`src/rtl/i2c_reg_bank_pkg.sv`:
```
// Shared constants for the I2C register bank: address map, bit positions, default IDs.
// Latency: n/a (constants only).
// Backpressure: n/a.
package i2c_regbank_pkg;

  localparam logic [7:0] ADDR_ID         = 8'h00;
  localparam logic [7:0] ADDR_VERSION    = 8'h01;
  localparam logic [7:0] ADDR_SCRATCH    = 8'h02;
  localparam logic [7:0] ADDR_CTRL       = 8'h03;
  localparam logic [7:0] ADDR_STATUS     = 8'h04;
  localparam logic [7:0] ADDR_FIFO_DATA  = 8'h05;
  localparam logic [7:0] ADDR_FIFO_LEVEL = 8'h06;
  localparam logic [7:0] ADDR_CNT_LO     = 8'h07;
  localparam logic [7:0] ADDR_CNT_HI     = 8'h08;

  localparam int ST_FIFO_OVF = 0;
  localparam int ST_FIFO_NE  = 1;
  localparam int ST_EVT_SEEN = 2;

  localparam int CTRL_IRQ_EN = 7;

  localparam logic [7:0] DEF_ID_VALUE = 8'hA5;
  localparam logic [7:0] DEF_VERSION  = 8'h01;

endpackage

```
`src/rtl/i2c_reg_bank_sync_fifo.sv`:
```
// Byte mailbox FIFO with fall-through head; rdata reads 0 when empty.
// Latency: push visible at head 1 clk later; pop advances head on the same edge.
// Backpressure: push while full is ignored unless a pop happens in the same cycle.
module sync_fifo #(
  parameter int WIDTH = 8,
  parameter int DEPTH = 8
) (
  input  logic                     clk,
  input  logic                     rst_n,
  input  logic                     push,
  input  logic                     pop,
  input  logic [WIDTH-1:0]         wdata,
  output logic [WIDTH-1:0]         rdata,
  output logic                     full,
  output logic                     empty,
  output logic [$clog2(DEPTH):0]   level
);

  localparam int AW = $clog2(DEPTH);

  logic [WIDTH-1:0] mem [DEPTH];
  logic [AW-1:0]    wr_ptr;
  logic [AW-1:0]    rd_ptr;
  logic [AW:0]      count;
  logic             push_ok;
  logic             pop_ok;

  assign empty   = (count == '0);
  assign full    = (count == (AW+1)'(DEPTH));
  assign level   = count;
  assign pop_ok  = pop & ~empty;
  // A full FIFO still accepts a push when the head leaves on the same edge.
  assign push_ok = push & (~full | pop_ok);
  assign rdata   = empty ? '0 : mem[rd_ptr];

  always_ff @(posedge clk) begin
    if (push_ok) mem[wr_ptr] <= wdata;
  end

  always_ff @(posedge clk or negedge rst_n) begin
    if (!rst_n) begin
      wr_ptr <= '0;
      rd_ptr <= '0;
      count  <= '0;
    end else begin
      if (push_ok) wr_ptr <= wr_ptr + AW'(1);
      if (pop_ok)  rd_ptr <= rd_ptr + AW'(1);
      case ({push_ok, pop_ok})
        2'b10:   count <= count + (AW+1)'(1);
        2'b01:   count <= count - (AW+1)'(1);
        default: count <= count;
      endcase
    end
  end

endmodule

```
`src/rtl/i2c_reg_bank.sv`:
```
// I2C slave register bank: IDs, scratch, LED ctrl, W1C status, event counter, mailbox (I2C_REGBANK_FIFO_EN).
// Latency: reg_rdata 1 clk after addr/state change; led_o with its register; irq_o 1 clk later.
// Backpressure: none; every strobe cycle acts, mailbox overflow drops the byte and flags it.
module i2c_reg_bank
  import i2c_regbank_pkg::*;
#(
  parameter logic [7:0] ID_VALUE   = DEF_ID_VALUE,
  parameter logic [7:0] VERSION    = DEF_VERSION,
  parameter int         FIFO_DEPTH = 8
) (
  input  logic       clk,
  input  logic       rst_n,
  input  logic [7:0] reg_addr,
  input  logic [7:0] reg_wdata,
  input  logic       reg_wr,
  input  logic       reg_rd,
  output logic [7:0] reg_rdata,
  input  logic       evt_i,
  output logic [3:0] led_o,
  output logic       irq_o
);

  localparam int LW = $clog2(FIFO_DEPTH) + 1;

  logic [7:0]    scratch;
  logic [3:0]    led;
  logic          irq_en;
  logic          evt_seen;
  logic          fifo_ovf;
  logic [15:0]   cnt;
  logic [7:0]    cnt_hi_shadow;
  logic [2:0]    evt_sync;
  logic          evt_edge;
  logic          wr_status;
  logic          fifo_ovf_set;
  logic          fifo_ne;
  logic [7:0]    fifo_head;
  logic [LW-1:0] fifo_level;
  logic [7:0]    rdata_nxt;

  assign evt_edge  = evt_sync[1] & ~evt_sync[2];
  assign wr_status = reg_wr && (reg_addr == ADDR_STATUS);
  assign led_o     = led;

`ifdef I2C_REGBANK_FIFO_EN
  logic fifo_push;
  logic fifo_pop;
  logic fifo_full;
  logic fifo_empty;

  assign fifo_push    = reg_wr && (reg_addr == ADDR_FIFO_DATA);
  assign fifo_pop     = reg_rd && (reg_addr == ADDR_FIFO_DATA) && !fifo_empty;
  assign fifo_ovf_set = fifo_push && fifo_full && !fifo_pop;
  assign fifo_ne      = !fifo_empty;

  sync_fifo #(
    .WIDTH (8),
    .DEPTH (FIFO_DEPTH)
  ) u_fifo (
    .clk   (clk),
    .rst_n (rst_n),
    .push  (fifo_push),
    .pop   (fifo_pop),
    .wdata (reg_wdata),
    .rdata (fifo_head),
    .full  (fifo_full),
    .empty (fifo_empty),
    .level (fifo_level)
  );
`else
  assign fifo_ovf_set = 1'b0;
  assign fifo_ne      = 1'b0;
  assign fifo_head    = 8'h00;
  assign fifo_level   = '0;
`endif

  always_comb begin
    rdata_nxt = 8'h00;
    case (reg_addr)
      ADDR_ID:         rdata_nxt = ID_VALUE;
      ADDR_VERSION:    rdata_nxt = VERSION;
      ADDR_SCRATCH:    rdata_nxt = scratch;
      ADDR_CTRL:       rdata_nxt = {irq_en, 3'b000, led};
      ADDR_STATUS:     rdata_nxt = {5'b00000, evt_seen, fifo_ne, fifo_ovf};
      ADDR_FIFO_DATA:  rdata_nxt = fifo_head;
      ADDR_FIFO_LEVEL: rdata_nxt = 8'(fifo_level);
      ADDR_CNT_LO:     rdata_nxt = cnt[7:0];
      ADDR_CNT_HI:     rdata_nxt = cnt_hi_shadow;
      default:         rdata_nxt = 8'h00;
    endcase
  end

  always_ff @(posedge clk or negedge rst_n) begin
    if (!rst_n) begin
      scratch       <= 8'h00;
      led           <= 4'h0;
      irq_en        <= 1'b0;
      evt_seen      <= 1'b0;
      fifo_ovf      <= 1'b0;
      cnt           <= 16'h0000;
      cnt_hi_shadow <= 8'h00;
      evt_sync      <= 3'b000;
      reg_rdata     <= 8'h00;
      irq_o         <= 1'b0;
    end else begin
      evt_sync <= {evt_sync[1:0], evt_i};
      if (reg_wr && (reg_addr == ADDR_SCRATCH)) scratch <= reg_wdata;
      if (reg_wr && (reg_addr == ADDR_CTRL)) begin
        led    <= reg_wdata[3:0];
        irq_en <= reg_wdata[CTRL_IRQ_EN];
      end
      // A new set on the same edge as its W1C wins.
      evt_seen <= evt_edge | (evt_seen & ~(wr_status & reg_wdata[ST_EVT_SEEN]));
      fifo_ovf <= fifo_ovf_set | (fifo_ovf & ~(wr_status & reg_wdata[ST_FIFO_OVF]));
      if (evt_edge) cnt <= cnt + 16'd1;
      if (reg_rd && (reg_addr == ADDR_CNT_LO)) cnt_hi_shadow <= cnt[15:8];
      reg_rdata <= rdata_nxt;
      irq_o     <= irq_en & (fifo_ovf | evt_seen);
    end
  end

endmodule

```
`config.mk`:
```
export PLATFORM = ihp-sg13g2
export DESIGN_NAME = i2c_reg_bank
export DESIGN_NICKNAME = d
export VERILOG_FILES = /design/src/rtl/i2c_reg_bank_pkg.sv /design/src/rtl/i2c_reg_bank_sync_fifo.sv /design/src/rtl/i2c_reg_bank.sv
export SDC_FILE = /design/constraint.sdc
export NUM_CORES = 1
export LEC_CHECK = 0
export BUFFER_PORTS_ARGS = -buffer_cell sg13g2_buf_2
export CAP_MARGIN = 20
export CORE_MARGIN = 20
export CORE_UTILIZATION = 40
export DETAILED_ROUTE_END_ITERATION = 8
export GPL_ROUTABILITY_DRIVEN = 0
export GPL_TIMING_DRIVEN = 0
export HOLD_SLACK_MARGIN = 0.05
export PLACE_DENSITY = 0.68
export SLEW_MARGIN = 20
export SYNTH_ARGS = -nofsm -noshare
export SYNTH_HDL_FRONTEND = slang
export SYNTH_SLANG_ARGS = --single-unit
```
`constraint.sdc`:
```
create_clock -name clk -period 1.81 [get_ports clk]
set_input_delay 0 -clock clk [delete_from_list [all_inputs] [get_ports clk]]
set_output_delay 0 -clock clk [all_outputs]
set_load 0.01 [all_outputs]
```
## After elaboration in Yosys (flattened, before gate mapping)

Cells that the tools add are included.

| word-level totals | value |
|---|---|
| word-level logic and storage cells | 34 |
| bits in latches | 0 |
| memory bits (read-only) | 0 |
| flip-flop bits (word level) | 51 |
| bits of input ports | 21 |
| output and inout bits | 13 |
| memory bits (writable) | 0 |
| memories | 0 |

| cells by class | value |
|---|---|
| order comparisons | 0 |
| div/mod/pow operators | 0 |
| bitwise operators | 11 |
| eq/ne operators | 6 |
| shift operators | 0 |
| mux-type cells | 1 |
| multipliers | 0 |
| reductions and logical operators | 5 |
| add/subtract/negate cells | 1 |

Operator list:

| cell | count |
|---|---|
| case mux 8 bit (7 select lines) | 1 |
| adder 16 x 1 -> 16 bit, second input constant | 1 |
| equality test 8 x 2 -> 1 bit, second input constant | 2 |
| equality test 8 x 3 -> 1 bit, second input constant | 2 |
| equality test 8 x 1 -> 1 bit, second input constant | 1 |
| equality test 8 x 4 -> 1 bit, second input constant | 1 |
| zero test 8 bit | 1 |
| bitwise AND 1 bit | 6 |
| logical AND 1 bit | 4 |
| NOT 1 bit | 3 |
| OR 1 bit | 2 |

## Logic depth before layout (Yosys ltp)

Gate-level depths: netlist of the first run.

| logic depth | value |
|---|---|
| word-level depth | 6 |
| mapped depth | 7 |
| mapped depth without buffers | 4 |

## Worst setup path before layout of the first run

No wires, ideal clock.

| timing path | value |
|---|---|
| path type | reg-to-reg |
| from | register cnt[4] |
| to | register cnt[10] |
| cell stages (with the launch flop) | 5 |
| arrival time | 914 ps |
| clock period less this slack | 1037 ps |
| slack | 773 ps |
| library setup time | 123 ps |
| buffers on the path | 0 |
| required time | 1687 ps |
| cell sequence | dfrbpq_1 -> nand4_1 -> nor4_2 -> nand4_1 -> xnor2_1 |

| on the way | value |
|---|---|
| longest elaborated chain between the ends | 1 |

RTL lines:

| item | line | source |
|---|---|---|
| start: declaration | i2c_reg_bank.sv:30 | `logic [15:0] cnt;` |
| start signal: assignment | i2c_reg_bank.sv:115 | `if (evt_edge) cnt <= cnt + 16'd1;` |
| adder 16 x 1 -> 16 bit | i2c_reg_bank.sv:115 |  |

No other way between the ends.
A chain may end at the register's enable or synchronous reset.

## Worst setup path in the final report of the first run

Same ends and word-level chain as after synthesis.

==> summary.md, run 1 <==
| Metric | Value |
|---|---|
| Layout cell share with drive strength beyond 1 | `20.4%` |
| Die extent in x | `141 um` |
| Pwr/cell area | `470 nW/um^2` |
| Reg-to-reg setup timing slack | `0.56 ns` |
| Hold Violations, Final | `0` |
| Final total power | `2.23 mW` |
| Initial Util | `42.7%` |
| Cell area after placement | `4410 um^2` |
| F_max | `802 MHz` |
| Postcts setup bufs | `0` |
| Synthesized flop and latch total | `51` |
| Max-capacitance violation count | `0` |
| Remaining design rule violation count | `0` |
| Fin. max-slew vios | `0` |
| Part of the cycle the worst path needs | `68.9%` |
| Wire length of the first global-routing pass | `10.2 mm` |
| CTS buffer count | `9` |
| Post-route cell area | `4750 um^2` |
| Port Buf Inserts | `32` |
| Number of top-level pins | `34` |
| Primary FF master, synth | `sg13g2_dfrbpq_1` |
| Clock edge transition at the registers on the reported setup and hold paths | `0.05 ns` |
| Final period demand of the worst path | `1.25 ns` |
| Final setup skew | `0.00467 ns` |
| Std cell rows | `25` |
| Hold Slack | `0.0791 ns` |
| Share of synthesized area occupied by flip-flops and latches | `61.7%` |
| Setup TNS | `0 ns` |
| Final-layout fill cell count | `516` |
| Placed wire-length estimate after detailed placement | `5.02 mm` |
| Number of antenna violations at the first check in global routing | `0` |
| Setup ws final | `0.562 ns` |
| Gate count after technology mapping | `183` |
| DIE AREA | `19,800 um^2` |
| Post-Route WL | `6.47 mm` |
| Vias | `1,474` |
| Final setup violation count | `0` |
| Sink count of the clock tree | `51` |
| Clock tree root buffer cell | `sg13g2_buf_4` |
| Unrepaired setup endpoints after global routing | `false` |
| Synth unique cells | `28` |
| Count of H-tree levels built during CTS | `3` |
| Clock tree from TritonCTS | `done` |
| Status | `complete, no violations` |
| Layout Utilization | `50.1%` |
| Reg-to-Reg End | `cnt[10]$_DFFE_PN0P_` |
| Yosys Warn Count | `1` |
| Class of the tightest hold or removal check | `in -> reg` |
| Area growth from synthesis to final layout | `17.3%` |
| Maximum number of pins on one net before global-route repair | `9` |
| Drt pass-1 iters | `4` |
| Crit path max fanout | `8` |
| Source-to-sink clock delay at the later pin of the worst-skew pair | `0.23 ns` |
| Type of element launching the critical path | `flop` |
| Number of global-route vias before repair | `1,597` |
| Path type of the worst setup path | `reg -> reg` |
| Post-placement cell count | `225` |
| Initial detailed-routing violation count | `65` |
| Nets in the synthesized netlist | `204` |
| Least-Margin Pin Slew | `0.279 ns` |
| Critical path launch point | `cnt[4]$_DFFE_PN0P_` |
| Reg2Reg Depth | `5` |
| Via/cell ratio | `5.90` |
| Kind of end point of the critical path | `flop` |
| All-Layer GR Usage | `4.74%` |
| Number of diodes added for antenna fixing | `0` |
| Source of the worst register-to-register timing path | `cnt[4]$_DFFE_PN0P_` |
| Setup crit end | `cnt[10]$_DFFE_PN0P_` |
| Remaining antenna violation count | `0` |
| Count of nets after finishing | `268` |
| Arrival time worst endpoint | `1.36 ns` |
| Avg Inst Size Synth | `22.1 um^2` |
| Worst IR drop on VDD | `0.00651 V` |
| Y dimension of the die | `141 um` |
| Headroom to the max-slew limit | `88.9%` |
| Leakage Power | `323 nW` |
| Syn Std Cell Area | `4050 um^2` |
| Post-Place Worst Slack | `0.585 ns` |
| Wire per inst | `25.9 um` |
| Well tap count | `0` |
| Placeable Area | `9480 um^2` |
| Pins over their fanout limit | `0` |
| Clock Path Buffers | `2` |
| Final Non-Filler Cells | `250` |
| Remaining global-route overflow | `0` |
| Required time at the worst-slack endpoint | `1.92 ns` |
synthesized netlist by cell type, types with 2 or more instances:
cell type        number  area share, %
sg13g2_o21ai_1        6            1.3
sg13g2_nor4_2         3            1.6
sg13g2_buf_2          2           0.45
sg13g2_nor3_1         3           0.67
sg13g2_a21oi_1        5            1.1
sg13g2_nand4_1        8            2.2
sg13g2_mux2_1        25             11
sg13g2_dfrbpq_1      51             62
sg13g2_nand2_1        9            1.6
sg13g2_or4_1          2           0.72
sg13g2_and2_1         3           0.67
sg13g2_a22oi_1        6            1.6
sg13g2_inv_1         11            1.5
sg13g2_nor2_1         8            1.4
sg13g2_buf_1          2           0.36
sg13g2_xor2_1         3            1.1
sg13g2_nand3_1        7            1.6
sg13g2_xnor2_1       13            4.7
sg13g2_nor2b_1        4           0.90
sg13g2_buf_4          2           0.72
sg13g2_a21o_1         3           0.94
state kept, by name, summed over array words and instances (netlist names):
signal / cells
cnt_hi_shadow: 8
fifo_ovf: 1
irq_o: 1
evt_seen: 1
irq_en: 1
cnt: 16
reg_rdata: 8
evt_sync: 3
led_o: 4
scratch: 8
report_power, final:
group	total [mW]	internal, mW	switching, mW
registers	1.67	1.62	0.0498
logic	0.143	0.0762	0.0666
clock network	0.423	0.191	0.231
total	2.23	1.88	0.347
logic make-up after synthesis:
group | share of synthesized area, %
simple gates | 13.0
compound gates | 5.37
mux | 11.2
buf+inv | 3.00
xor+xnor | 5.74
flops | 61.7
metal layers:
metal   track usage [%]  up-vias  routed length [um]
Metal5                0        -                   0
Metal4                0        0                  72
Metal3             7.21       10                2780
Metal2             12.4      657                3610
Metal1                -      807                   -
cell usage in the layout, fill, tap and decap left out, drive strengths merged, types with 3 or more instances in the layout:
cell type and count:
a21o 3, a21oi 5, a22oi 6, and2 3, buf 57, dfrbpq 51, dlygate4sd3 11, inv 16
mux2 25, nand2 10, nand3 7, nand4 8, nor2 8, nor2b 4, nor3 3, nor4 3
o21ai 6, xnor2 13, xor2 3
worst min path at each step:
stage           startpoint                endpoint  cells past startpoint
3_5_place_dp         evt_i   evt_sync[0]$_DFF_PN0_                      1
4_1_cts        reg_addr[2]  reg_rdata[2]$_DFF_PN0_                      4
5_1_grt        reg_addr[2]  reg_rdata[2]$_DFF_PN0_                      4
3_3_place_gp         evt_i   evt_sync[0]$_DFF_PN0_                      1
2_1_floorplan        evt_i   evt_sync[0]$_DFF_PN0_                      0
6_report       reg_addr[2]  reg_rdata[2]$_DFF_PN0_                      4
cell type report:
| cell class | count | area, um^2 | area share, % |
|---|---|---|---|
| inverter | 11 | 59.9 | 1.26 |
| buffer | 6 | 61.7 | 1.30 |
| multi-input combinational | 115 | 1430 | 30.1 |
| clock buffer | 9 | 131 | 2.75 |
| timing repair buffer | 53 | 543 | 11.4 |
| clock inverter | 5 | 27.2 | 0.573 |
| sequential | 51 | 2500 | 52.6 |
critical path, stage by stage (launching register included):
cell and delay (ns):
sg13g2_dfrbpq_1 0.23, sg13g2_nand4_1 0.18, sg13g2_nor4_2 0.22, sg13g2_buf_1 0.22
sg13g2_nand4_1 0.17, sg13g2_xnor2_1 0.12
repair_timing:
item | in CTS | in global routing
hold endpoints to repair | 18 | 0
gates resized for setup | 0 | 0
hold buffers | 11 | 0
(Power assumes the default switching activity.)
==> inputs of run 2 (changes only) <==
--- a/config.mk
+++ b/config.mk
@@ -13,7 +13,7 @@
 export GPL_ROUTABILITY_DRIVEN = 0
 export GPL_TIMING_DRIVEN = 0
 export HOLD_SLACK_MARGIN = 0.05
-export PLACE_DENSITY = 0.68
+export PLACE_DENSITY = 0.7
 export SLEW_MARGIN = 20
 export SYNTH_ARGS = -nofsm -noshare
 export SYNTH_HDL_FRONTEND = slang
==> constraint.sdc (replaced) <==
create_clock -name clk -period 1 [get_ports clk]
set_input_delay 0 -clock clk [delete_from_list [all_inputs] [get_ports clk]]
set_output_delay 0 -clock clk [all_outputs]
set_load 0.01 [all_outputs]
==> run 2 against run 1 <==
  * The run now ends with setup timing unresolved
  * Die area unchanged
  * Via count increased by 7.9%
  * Clock skew is 0.0029 ns higher
  * Critical path type unchanged
==> summary.md, run 2 (synthesized netlist as in run 1, its figures left out) <==
| Metric | Value |
|---|---|
| Status | `complete, but fails checks (was complete, no violations)` |
| Violations in the final reports | `setup timing` |
| Hold path endpoint | `reg_rdata[2]$_DFF_PN0_ (unchanged)` |
| Count of nets after finishing | `285 (was 268)` |
| Fin. max-slew vios | `0 (unchanged)` |
| Final Non-Filler Cells | `269 (was 250)` |
| Path type of the worst setup path | `reg -> reg (unchanged)` |
| Drt pass-1 iters | `4 (unchanged)` |
| Placed wire-length estimate after detailed placement | `5.11 mm (was 5.02 mm)` |
| Final period demand of the worst path | `1.12 ns (was 1.25 ns)` |
| Die extent in x | `141 um (unchanged)` |
| Wire per inst | `25.7 um (was 25.9 um)` |
| Layout cell share with drive strength beyond 1 | `22.7% (was 20.4%)` |
| Via/cell ratio | `5.91 (was 5.90)` |
| Std cell rows | `25 (unchanged)` |
| Remaining antenna violation count | `0 (unchanged)` |
| CTS buffer count | `9 (unchanged)` |
| Remaining global-route overflow | `0 (unchanged)` |
| Pins over their fanout limit | `0 (unchanged)` |
| Critical path launch point | `cnt[4]$_DFFE_PN0P_ (unchanged)` |
| DIE AREA | `19,800 um^2 (unchanged)` |
| Max-capacitance violation count | `0 (unchanged)` |
| Source of the worst register-to-register timing path | `cnt[4]$_DFFE_PN0P_ (unchanged)` |
| Type of element launching the critical path | `flop (unchanged)` |
| Leakage Power | `316 nW (was 323 nW)` |
| Final total power | `4.14 mW (was 2.23 mW)` |
| Final setup violation count | `9 (was 0)` |
| Required time at the worst-slack endpoint | `1.11 ns (was 1.92 ns)` |
| Initial Util | `42.7% (unchanged)` |
| Clock Path Buffers | `2 (unchanged)` |
| Number of top-level pins | `34 (unchanged)` |
| Maximum number of pins on one net before global-route repair | `9 (unchanged)` |
| Well tap count | `0 (unchanged)` |
| Remaining design rule violation count | `0 (unchanged)` |
| Vias | `1,591 (was 1,474)` |
| Source-to-sink clock delay at the later pin of the worst-skew pair | `0.24 ns (was 0.23 ns)` |
| Crit path max fanout | `2 (was 8)` |
| Hold Violations, Final | `0 (unchanged)` |
| Class of the tightest hold or removal check | `in -> reg (unchanged)` |
| Least-Margin Pin Slew | `0.285 ns (was 0.279 ns)` |
| Setup TNS | `-0.486 ns (was 0 ns)` |
| All-Layer GR Usage | `5.03% (was 4.74%)` |
| Hold Path Cell Cnt | `4 (unchanged)` |
| Placeable Area | `9480 um^2 (unchanged)` |
| Max reg flops | `16 (unchanged)` |
| Number of antenna violations at the first check in global routing | `0 (unchanged)` |
| Arrival time worst endpoint | `1.23 ns (was 1.36 ns)` |
| Most common library cell in the layout ignoring fill and taps | `sg13g2_dfrbpq_1 (unchanged)` |
| Clock tree from TritonCTS | `done (unchanged)` |
| Headroom to the max-slew limit | `88.6% (was 88.9%)` |
| Number of diodes added for antenna fixing | `0 (unchanged)` |
| Count of H-tree levels built during CTS | `3 (unchanged)` |
| Wire length of the first global-routing pass | `10.8 mm (was 10.2 mm)` |
| F_max | `894 MHz (was 802 MHz)` |
| Part of the cycle the worst path needs | `112% (was 68.9%)` |
| Number of global-route vias before repair | `1,692 (was 1,597)` |
| Reg2Reg Depth | `9 (was 5)` |
| Area growth from synthesis to final layout | `21.6% (was 17.3%)` |
| Post-Route WL | `6.92 mm (was 6.47 mm)` |
| Final setup skew | `0.00755 ns (was 0.00467 ns)` |
| Unrepaired setup endpoints after global routing | `true (was false)` |
| Most frequent cells in the layout | `sg13g2_dfrbpq_1 (47), sg13g2_buf_2 (36), sg13g2_buf_1 (28), sg13g2_mux2_1 (25), sg13g2_inv_1 (16) (was sg13g2_dfrbpq_1 (51), sg13g2_buf_2 (34), sg13g2_mux2_1 (25), sg13g2_inv_1 (16), sg13g2_xnor2_1 (13))` |
| Clock tree root buffer cell | `sg13g2_buf_4 (unchanged)` |
| Worst IR drop on VDD | `0.00784 V (was 0.00651 V)` |
| Kind of end point of the critical path | `flop (unchanged)` |
| Initial detailed-routing violation count | `105 (was 65)` |
| Clock edge transition at the registers on the reported setup and hold paths | `0.05 ns (about the same)` |
| Largest register by flop count | `cnt (unchanged)` |
| Port Buf Inserts | `32 (unchanged)` |
| Hold path startpoint | `reg_addr[2] (unchanged)` |
| Setup ws final | `-0.118 ns (was 0.562 ns)` |
| Pwr/cell area | `841 nW/um^2 (was 470 nW/um^2)` |
| Y dimension of the die | `141 um (unchanged)` |
| Sink count of the clock tree | `51 (unchanged)` |
| Reg-to-Reg End | `cnt[6]$_DFFE_PN0P_ (was cnt[10]$_DFFE_PN0P_)` |
| Reg-to-reg setup timing slack | `-0.12 ns (was 0.56 ns)` |
| Post-placement cell count | `226 (was 225)` |
-- run 2: cell types whose count changed in the layout (fill, tap and decap cells not counted), moves of 2 or more --
| cell | previous run | this run |
|---|---|---|
| sg13g2_dfrbpq_1 | 51 | 47 |
| sg13g2_buf_1 | 12 | 28 |
| sg13g2_nand2_2 | 1 | 4 |
| sg13g2_buf_2 | 34 | 36 |
| sg13g2_nand2_1 | 9 | 6 |
| sg13g2_dfrbpq_2 | 0 | 4 |
-- run 2: power by group --
part,internal [mW],switching (mW)
logic,0.163,0.159
clock network,0.369,0.438
registers,2.94,0.0743
-- run 2: worst max-delay path by stage --
stage | cells past startpoint | slack [ns] | endpoint
2_1_floorplan | 4 | -0.03 | cnt[15]$_DFFE_PN0P_
3_5_place_dp | 5 | -0.19 | cnt[10]$_DFFE_PN0P_
3_3_place_gp | 4 | -0.22 | cnt[15]$_DFFE_PN0P_
5_1_grt | 9 | -0.18 | cnt[6]$_DFFE_PN0P_
4_1_cts | 5 | -0.08 | cnt[10]$_DFFE_PN0P_
6_report | 9 | -0.12 | cnt[6]$_DFFE_PN0P_
-- run 2: layer usage --
layer | up-vias | track usage (%) | routed length, um
Metal1 | 851 | - | -
Metal2 | 718 | 13.2 | 3790
Metal3 | 22 | 7.62 | 3030
Metal4 | 0 | 0 | 101
Metal5 | - | 0 | 0
-- run 2: layout make-up --
class,instances,area (um^2)
Clock inverter,5,27.2
Buffer,6,61.7
Timing Repair Buffer,70,679
Fill cell,509,4560
Multi-Input combinational cell,115,1440
Clock buffer,11,145
Inverter,11,59.9
Sequential cell,51,2510
-- run 2: metrics by stage --
| step | instance area [um^2] | setup slack (ns) | hold slack (ns) | utilization [%] |
|---|---|---|---|---|
| final | 4920 | -0.118 | 0.0759 | 51.9 |
| after global routing | 4920 | -0.180 | 0.0692 | 51.9 |
| after CTS | 4880 | -0.0758 | 0.0545 | 51.5 |
| after detailed placement | 4420 | -0.195 | 0.0923 | 46.7 |
| after global placement | 4340 | -0.222 | 0.0920 | 45.8 |
| after floorplan | 4050 | -0.0326 | 0.0322 | - |
-- run 2: critical path, cell delays in order (launching register included) --
cell,delay (ns)
sg13g2_dfrbpq_2,0.20
sg13g2_nand4_1,0.16
sg13g2_buf_1,0.11
sg13g2_buf_1,0.07
sg13g2_buf_1,0.07
sg13g2_buf_1,0.06
sg13g2_buf_1,0.06
sg13g2_buf_1,0.06
sg13g2_nor3_1,0.10
sg13g2_xnor2_1,0.11
-- run 2: repair_timing --
action | 4_1_cts | 5_1_grt
endpoints found under the hold margin | 18 | 1
setup buffers | 14 | 2
endpoints found under the setup margin | 9 | 11
gates resized for setup | 6 | 2
hold buffers | 11 | 1
pin swaps | 7 | 1
==> inputs of run 3 (changes only) <==
--- a/config.mk
+++ b/config.mk
@@ -5,6 +5,7 @@
 export SDC_FILE = /design/constraint.sdc
 export NUM_CORES = 1
 export LEC_CHECK = 0
+export ABC_AREA = 1
 export BUFFER_PORTS_ARGS = -buffer_cell sg13g2_buf_2
 export CAP_MARGIN = 20
 export CORE_MARGIN = 20
==> run 3 against run 2 <==
  * The run still ends with setup timing unresolved
  * Critical path depth up 1
  * Total power down 0.15%
  * Die area down 2.6%
  * Clock skew down 0.0035 ns
  * Count of clock-buffer cells in the layout down 2
  * Via count up 9.4%
  * Cell count up 11%
  * Combinational power down 2%
  * Largest power group unchanged
==> summary.md, run 3 <==
| Metric | Value |
|---|---|
| Commonest cells in the netlist | `sg13g2_dfrbpq_1 (51), sg13g2_nand2_1 (38), sg13g2_inv_1 (26) (was sg13g2_dfrbpq_1 (51), sg13g2_mux2_1 (25), sg13g2_xnor2_1 (13))` |
| Clock Path Buffers | `2 (unchanged)` |
| Placed wire-length estimate after detailed placement | `5.16 mm (was 5.11 mm)` |
| Status | `complete, but fails checks (unchanged)` |
| Headroom to the max-slew limit | `83.1% (was 88.6%)` |
| Required time at the worst-slack endpoint | `1.11 ns (about the same)` |
| Wire per inst | `23.7 um (was 25.7 um)` |
| Crit path max fanout | `3 (was 2)` |
| Via/cell ratio | `5.82 (was 5.91)` |
| Violations in the final reports | `setup timing (unchanged)` |
| Clock tree root buffer cell | `sg13g2_buf_4 (unchanged)` |
| Net Switching | `0.679 mW (was 0.671 mW)` |
| Setup ws final | `-0.329 ns (was -0.118 ns)` |
| Avg Inst Size Synth | `19.0 um^2 (was 22.1 um^2)` |
| All-Layer GR Usage | `5.15% (was 5.03%)` |
| Final-layout fill cell count | `514 (was 509)` |
| Post-route cell area | `4930 um^2 (was 4920 um^2)` |
| Setup crit end | `cnt[11]$_DFFE_PN0P_ (was cnt[6]$_DFFE_PN0P_)` |
| Vias | `1,741 (was 1,591)` |
| Synthesized flop and latch total | `51 (unchanged)` |
| Share of synthesized area occupied by flip-flops and latches | `64.0% (was 61.7%)` |
| Highest routing layer actually used | `Metal4 (unchanged)` |
| Clock tree from TritonCTS | `done (unchanged)` |
| Switching share of power | `16.4% (was 16.2%)` |
| Unrepaired setup endpoints after global routing | `true (unchanged)` |
| Remaining global-route overflow | `0 (unchanged)` |
| Class of the tightest hold or removal check | `in -> async (was in -> reg)` |
| Post-route Metal2 wirelength | `3.71 mm (was 3.79 mm)` |
| Most common library cell in the layout ignoring fill and taps | `sg13g2_dfrbpq_1 (unchanged)` |
| Post-Route WL | `7.07 mm (was 6.92 mm)` |
| Max-capacitance violation count | `0 (unchanged)` |
| Port Buf Inserts | `33 (was 32)` |
| Drt pass-1 iters | `4 (unchanged)` |
| Kind of end point of the critical path | `flop (unchanged)` |
| Fin. max-slew vios | `0 (unchanged)` |
| Part of the cycle the worst path needs | `133% (was 112%)` |
| Well tap count | `0 (unchanged)` |
| Biggest area consumer among synthesized cells | `sg13g2_dfrbpq_1 (unchanged)` |
| Leakage Power | `300 nW (was 316 nW)` |
| Reg-to-Reg End | `cnt[11]$_DFFE_PN0P_ (was cnt[6]$_DFFE_PN0P_)` |
| Initial detailed-routing violation count | `81 (was 105)` |
| Largest register by flop count | `cnt (unchanged)` |
| Most frequent cells in the layout | `sg13g2_dfrbpq_1 (47), sg13g2_buf_2 (40), sg13g2_nand2_1 (35), sg13g2_inv_1 (28), sg13g2_buf_1 (26) (was sg13g2_dfrbpq_1 (47), sg13g2_buf_2 (36), sg13g2_buf_1 (28), sg13g2_mux2_1 (25), sg13g2_inv_1 (16))` |
| Cell types with the largest area share after synthesis | `sg13g2_dfrbpq_1 (64%), sg13g2_nand2_1 (7.1%), sg13g2_o21ai_1 (4.2%) (was sg13g2_dfrbpq_1 (62%), sg13g2_mux2_1 (11%), sg13g2_xnor2_1 (4.7%))` |
| Remaining antenna violation count | `0 (unchanged)` |
| Maximum number of pins on one net before global-route repair | `9 (unchanged)` |
| Pwr/cell area | `838 nW/um^2 (was 841 nW/um^2)` |
| Layout Utilization | `53.0% (was 51.9%)` |
| Syn Std Cell Area | `3900 um^2 (was 4050 um^2)` |
| Path type of the worst setup path | `reg -> reg (unchanged)` |
| Clock share of power | `18.9% (was 19.5%)` |
| Initial Util | `42.0% (was 42.7%)` |
| Final period demand of the worst path | `1.33 ns (was 1.12 ns)` |
| Y dimension of the die | `139 um (was 141 um)` |
| Reg-to-reg setup timing slack | `-0.33 ns (was -0.12 ns)` |
| Pins over their fanout limit | `0 (unchanged)` |
| Clock edge transition at the registers on the reported setup and hold paths | `0.05 ns (about the same)` |
| Wire length of the first global-routing pass | `11.0 mm (was 10.8 mm)` |
| Sink count of the clock tree | `51 (unchanged)` |
| Least-Margin Pin Slew | `0.424 ns (was 0.285 ns)` |
| Post-synth top area share | `64.0% (was 61.7%)` |
| Reg power frac | `73.5% (was 72.7%)` |
| Count of nets after finishing | `317 (was 285)` |
| Final setup violation count | `9 (unchanged)` |
| Worst IR drop on VDD | `0.00557 V (was 0.00784 V)` |
| Source-to-sink clock delay at the later pin of the worst-skew pair | `0.23 ns (was 0.24 ns)` |
| Number of diodes added for antenna fixing | `0 (unchanged)` |
| DIE AREA | `19,300 um^2 (was 19,800 um^2)` |
| Std cell rows | `25 (unchanged)` |
| Number of global-route vias before repair | `1,807 (was 1,692)` |
| Proportion of power drawn by combinational gates | `7.7% (was 7.8%)` |
| Reg2Reg Depth | `10 (was 9)` |
| Number of antenna violations at the first check in global routing | `0 (unchanged)` |
| Count of H-tree levels built during CTS | `3 (unchanged)` |
| Cell Int Power | `3.45 mW (was 3.47 mW)` |
| Top-count cell post-synth | `sg13g2_dfrbpq_1 (unchanged)` |
| Placeable Area | `9300 um^2 (was 9480 um^2)` |
| Gate count after technology mapping | `206 (was 183)` |
| Critical path launch point | `cnt[3]$_DFFE_PN0P_ (was cnt[4]$_DFFE_PN0P_)` |
| Source of the worst register-to-register timing path | `cnt[3]$_DFFE_PN0P_ (was cnt[4]$_DFFE_PN0P_)` |
| Hold Violations, Final | `0 (unchanged)` |
| Routed length on Metal3 | `3.20 mm (was 3.03 mm)` |
| Number of top-level pins | `34 (unchanged)` |
| Type of element launching the critical path | `flop (unchanged)` |
| Yosys Warn Count | `1 (unchanged)` |
| Routed wire length on Metal4 | `157 um (was 101 um)` |
| Max reg flops | `16 (unchanged)` |
| Nets in the synthesized netlist | `227 (was 204)` |
| Arrival time worst endpoint | `1.44 ns (was 1.23 ns)` |
| Area growth from synthesis to final layout | `26.3% (was 21.6%)` |
| Primary FF master, synth | `sg13g2_dfrbpq_1 (unchanged)` |
| Final setup skew | `0.00410 ns (was 0.00755 ns)` |
| Die extent in x | `139 um (was 141 um)` |
| F_max | `753 MHz (was 894 MHz)` |
| CTS buffer count | `9 (unchanged)` |
| Cell area after placement | `4330 um^2 (was 4420 um^2)` |
| Synth unique cells | `21 (was 28)` |
| Layout cell share with drive strength beyond 1 | `25.4% (was 22.7%)` |
| Remaining design rule violation count | `0 (unchanged)` |
## run 3: how the worst min path moves through the flow
stage | start | end | slack [ns]
finish | rst_n | scratch[1]$_DFFE_PN0P_ | 0.08
CTS | rst_n | scratch[1]$_DFFE_PN0P_ | 0.07
floorplan | evt_i | evt_sync[0]$_DFF_PN0_ | 0.03
detailed placement | evt_i | evt_sync[0]$_DFF_PN0_ | 0.09
global placement | evt_i | evt_sync[0]$_DFF_PN0_ | 0.09
global route | rst_n | scratch[1]$_DFFE_PN0P_ | 0.06
## run 3: kinds of logic (layout without fill, tap and decap cells)
group | count (synthesis) | after routing | share of synthesized area, %
buffers and inverters | 28 | 121 | 4.00
AO/OA/AOI/OAI | 36 | 36 | 9.01
AND/OR/NAND/NOR | 76 | 76 | 17.0
XOR/XNOR | 10 | 10 | 3.72
flip-flops | 51 | 51 | 64.0
multiplexers | 5 | 5 | 2.32
## run 3: metrics by stage
step           power [mW]  instances  setup WS [ns]  TNS [ns]  hold WS [ns]
3_3_place_gp         3.27        239         -0.585     -9.27        0.0910
3_5_place_dp         3.28        251         -0.640     -8.53        0.0919
6_report             4.13        299         -0.329     -1.96        0.0807
2_1_floorplan        3.17        206         -0.342     -1.36        0.0322
4_1_cts              4.13        291         -0.416     -2.45        0.0717
5_1_grt              4.26        299         -0.444     -2.84        0.0630
## run 3: area by class of cell
cell class	instances	area (um^2)	area share (%)
Sequential cell	51	2510	50.8
Multi-Input combinational cell	127	1310	26.6
Timing Repair Buffer	79	780	15.8
Inverter	26	147	2.98
Clock buffer	9	131	2.65
Buffer	2	30.8	0.625
Clock inverter	5	27.2	0.552
## run 3: timing repair
| action | in CTS | in global routing |
|---|---|---|
| hold buffers | 13 | 0 |
| pin swaps | 8 | 8 |
| hold endpoints to repair | 21 | 0 |
| setup endpoints to repair | 19 | 19 |
| gates resized for setup | 12 | 11 |
| setup buffers | 14 | 12 |
## run 3: worst max-delay path, cell delays in order, from the launching register on
cell             delay [ns]
sg13g2_dfrbpq_2        0.21
sg13g2_inv_2           0.04
sg13g2_nor3_2          0.10
sg13g2_nand4_1         0.10
sg13g2_buf_2           0.11
sg13g2_nor3_2          0.10
sg13g2_nand3_1         0.16
sg13g2_buf_1           0.11
sg13g2_buf_2           0.08
sg13g2_o21ai_1         0.09
sg13g2_nor2b_1         0.11
## run 3: layer usage
layer,up-vias,GRT usage [%]
Metal5,-,0
Metal4,0,0
Metal3,25,8.42
Metal2,798,12.7
Metal1,918,-
## run 3: power groups by stage
stage	Clock, mW	Sequential (mW)	Combinational, mW
final	0.780	3.04	0.316
after global routing	0.876	3.04	0.347
after CTS	0.810	3.03	0.283
after detailed placement	0	3.08	0.201
after global placement	0	3.08	0.188
after floorplan	0	3.06	0.110
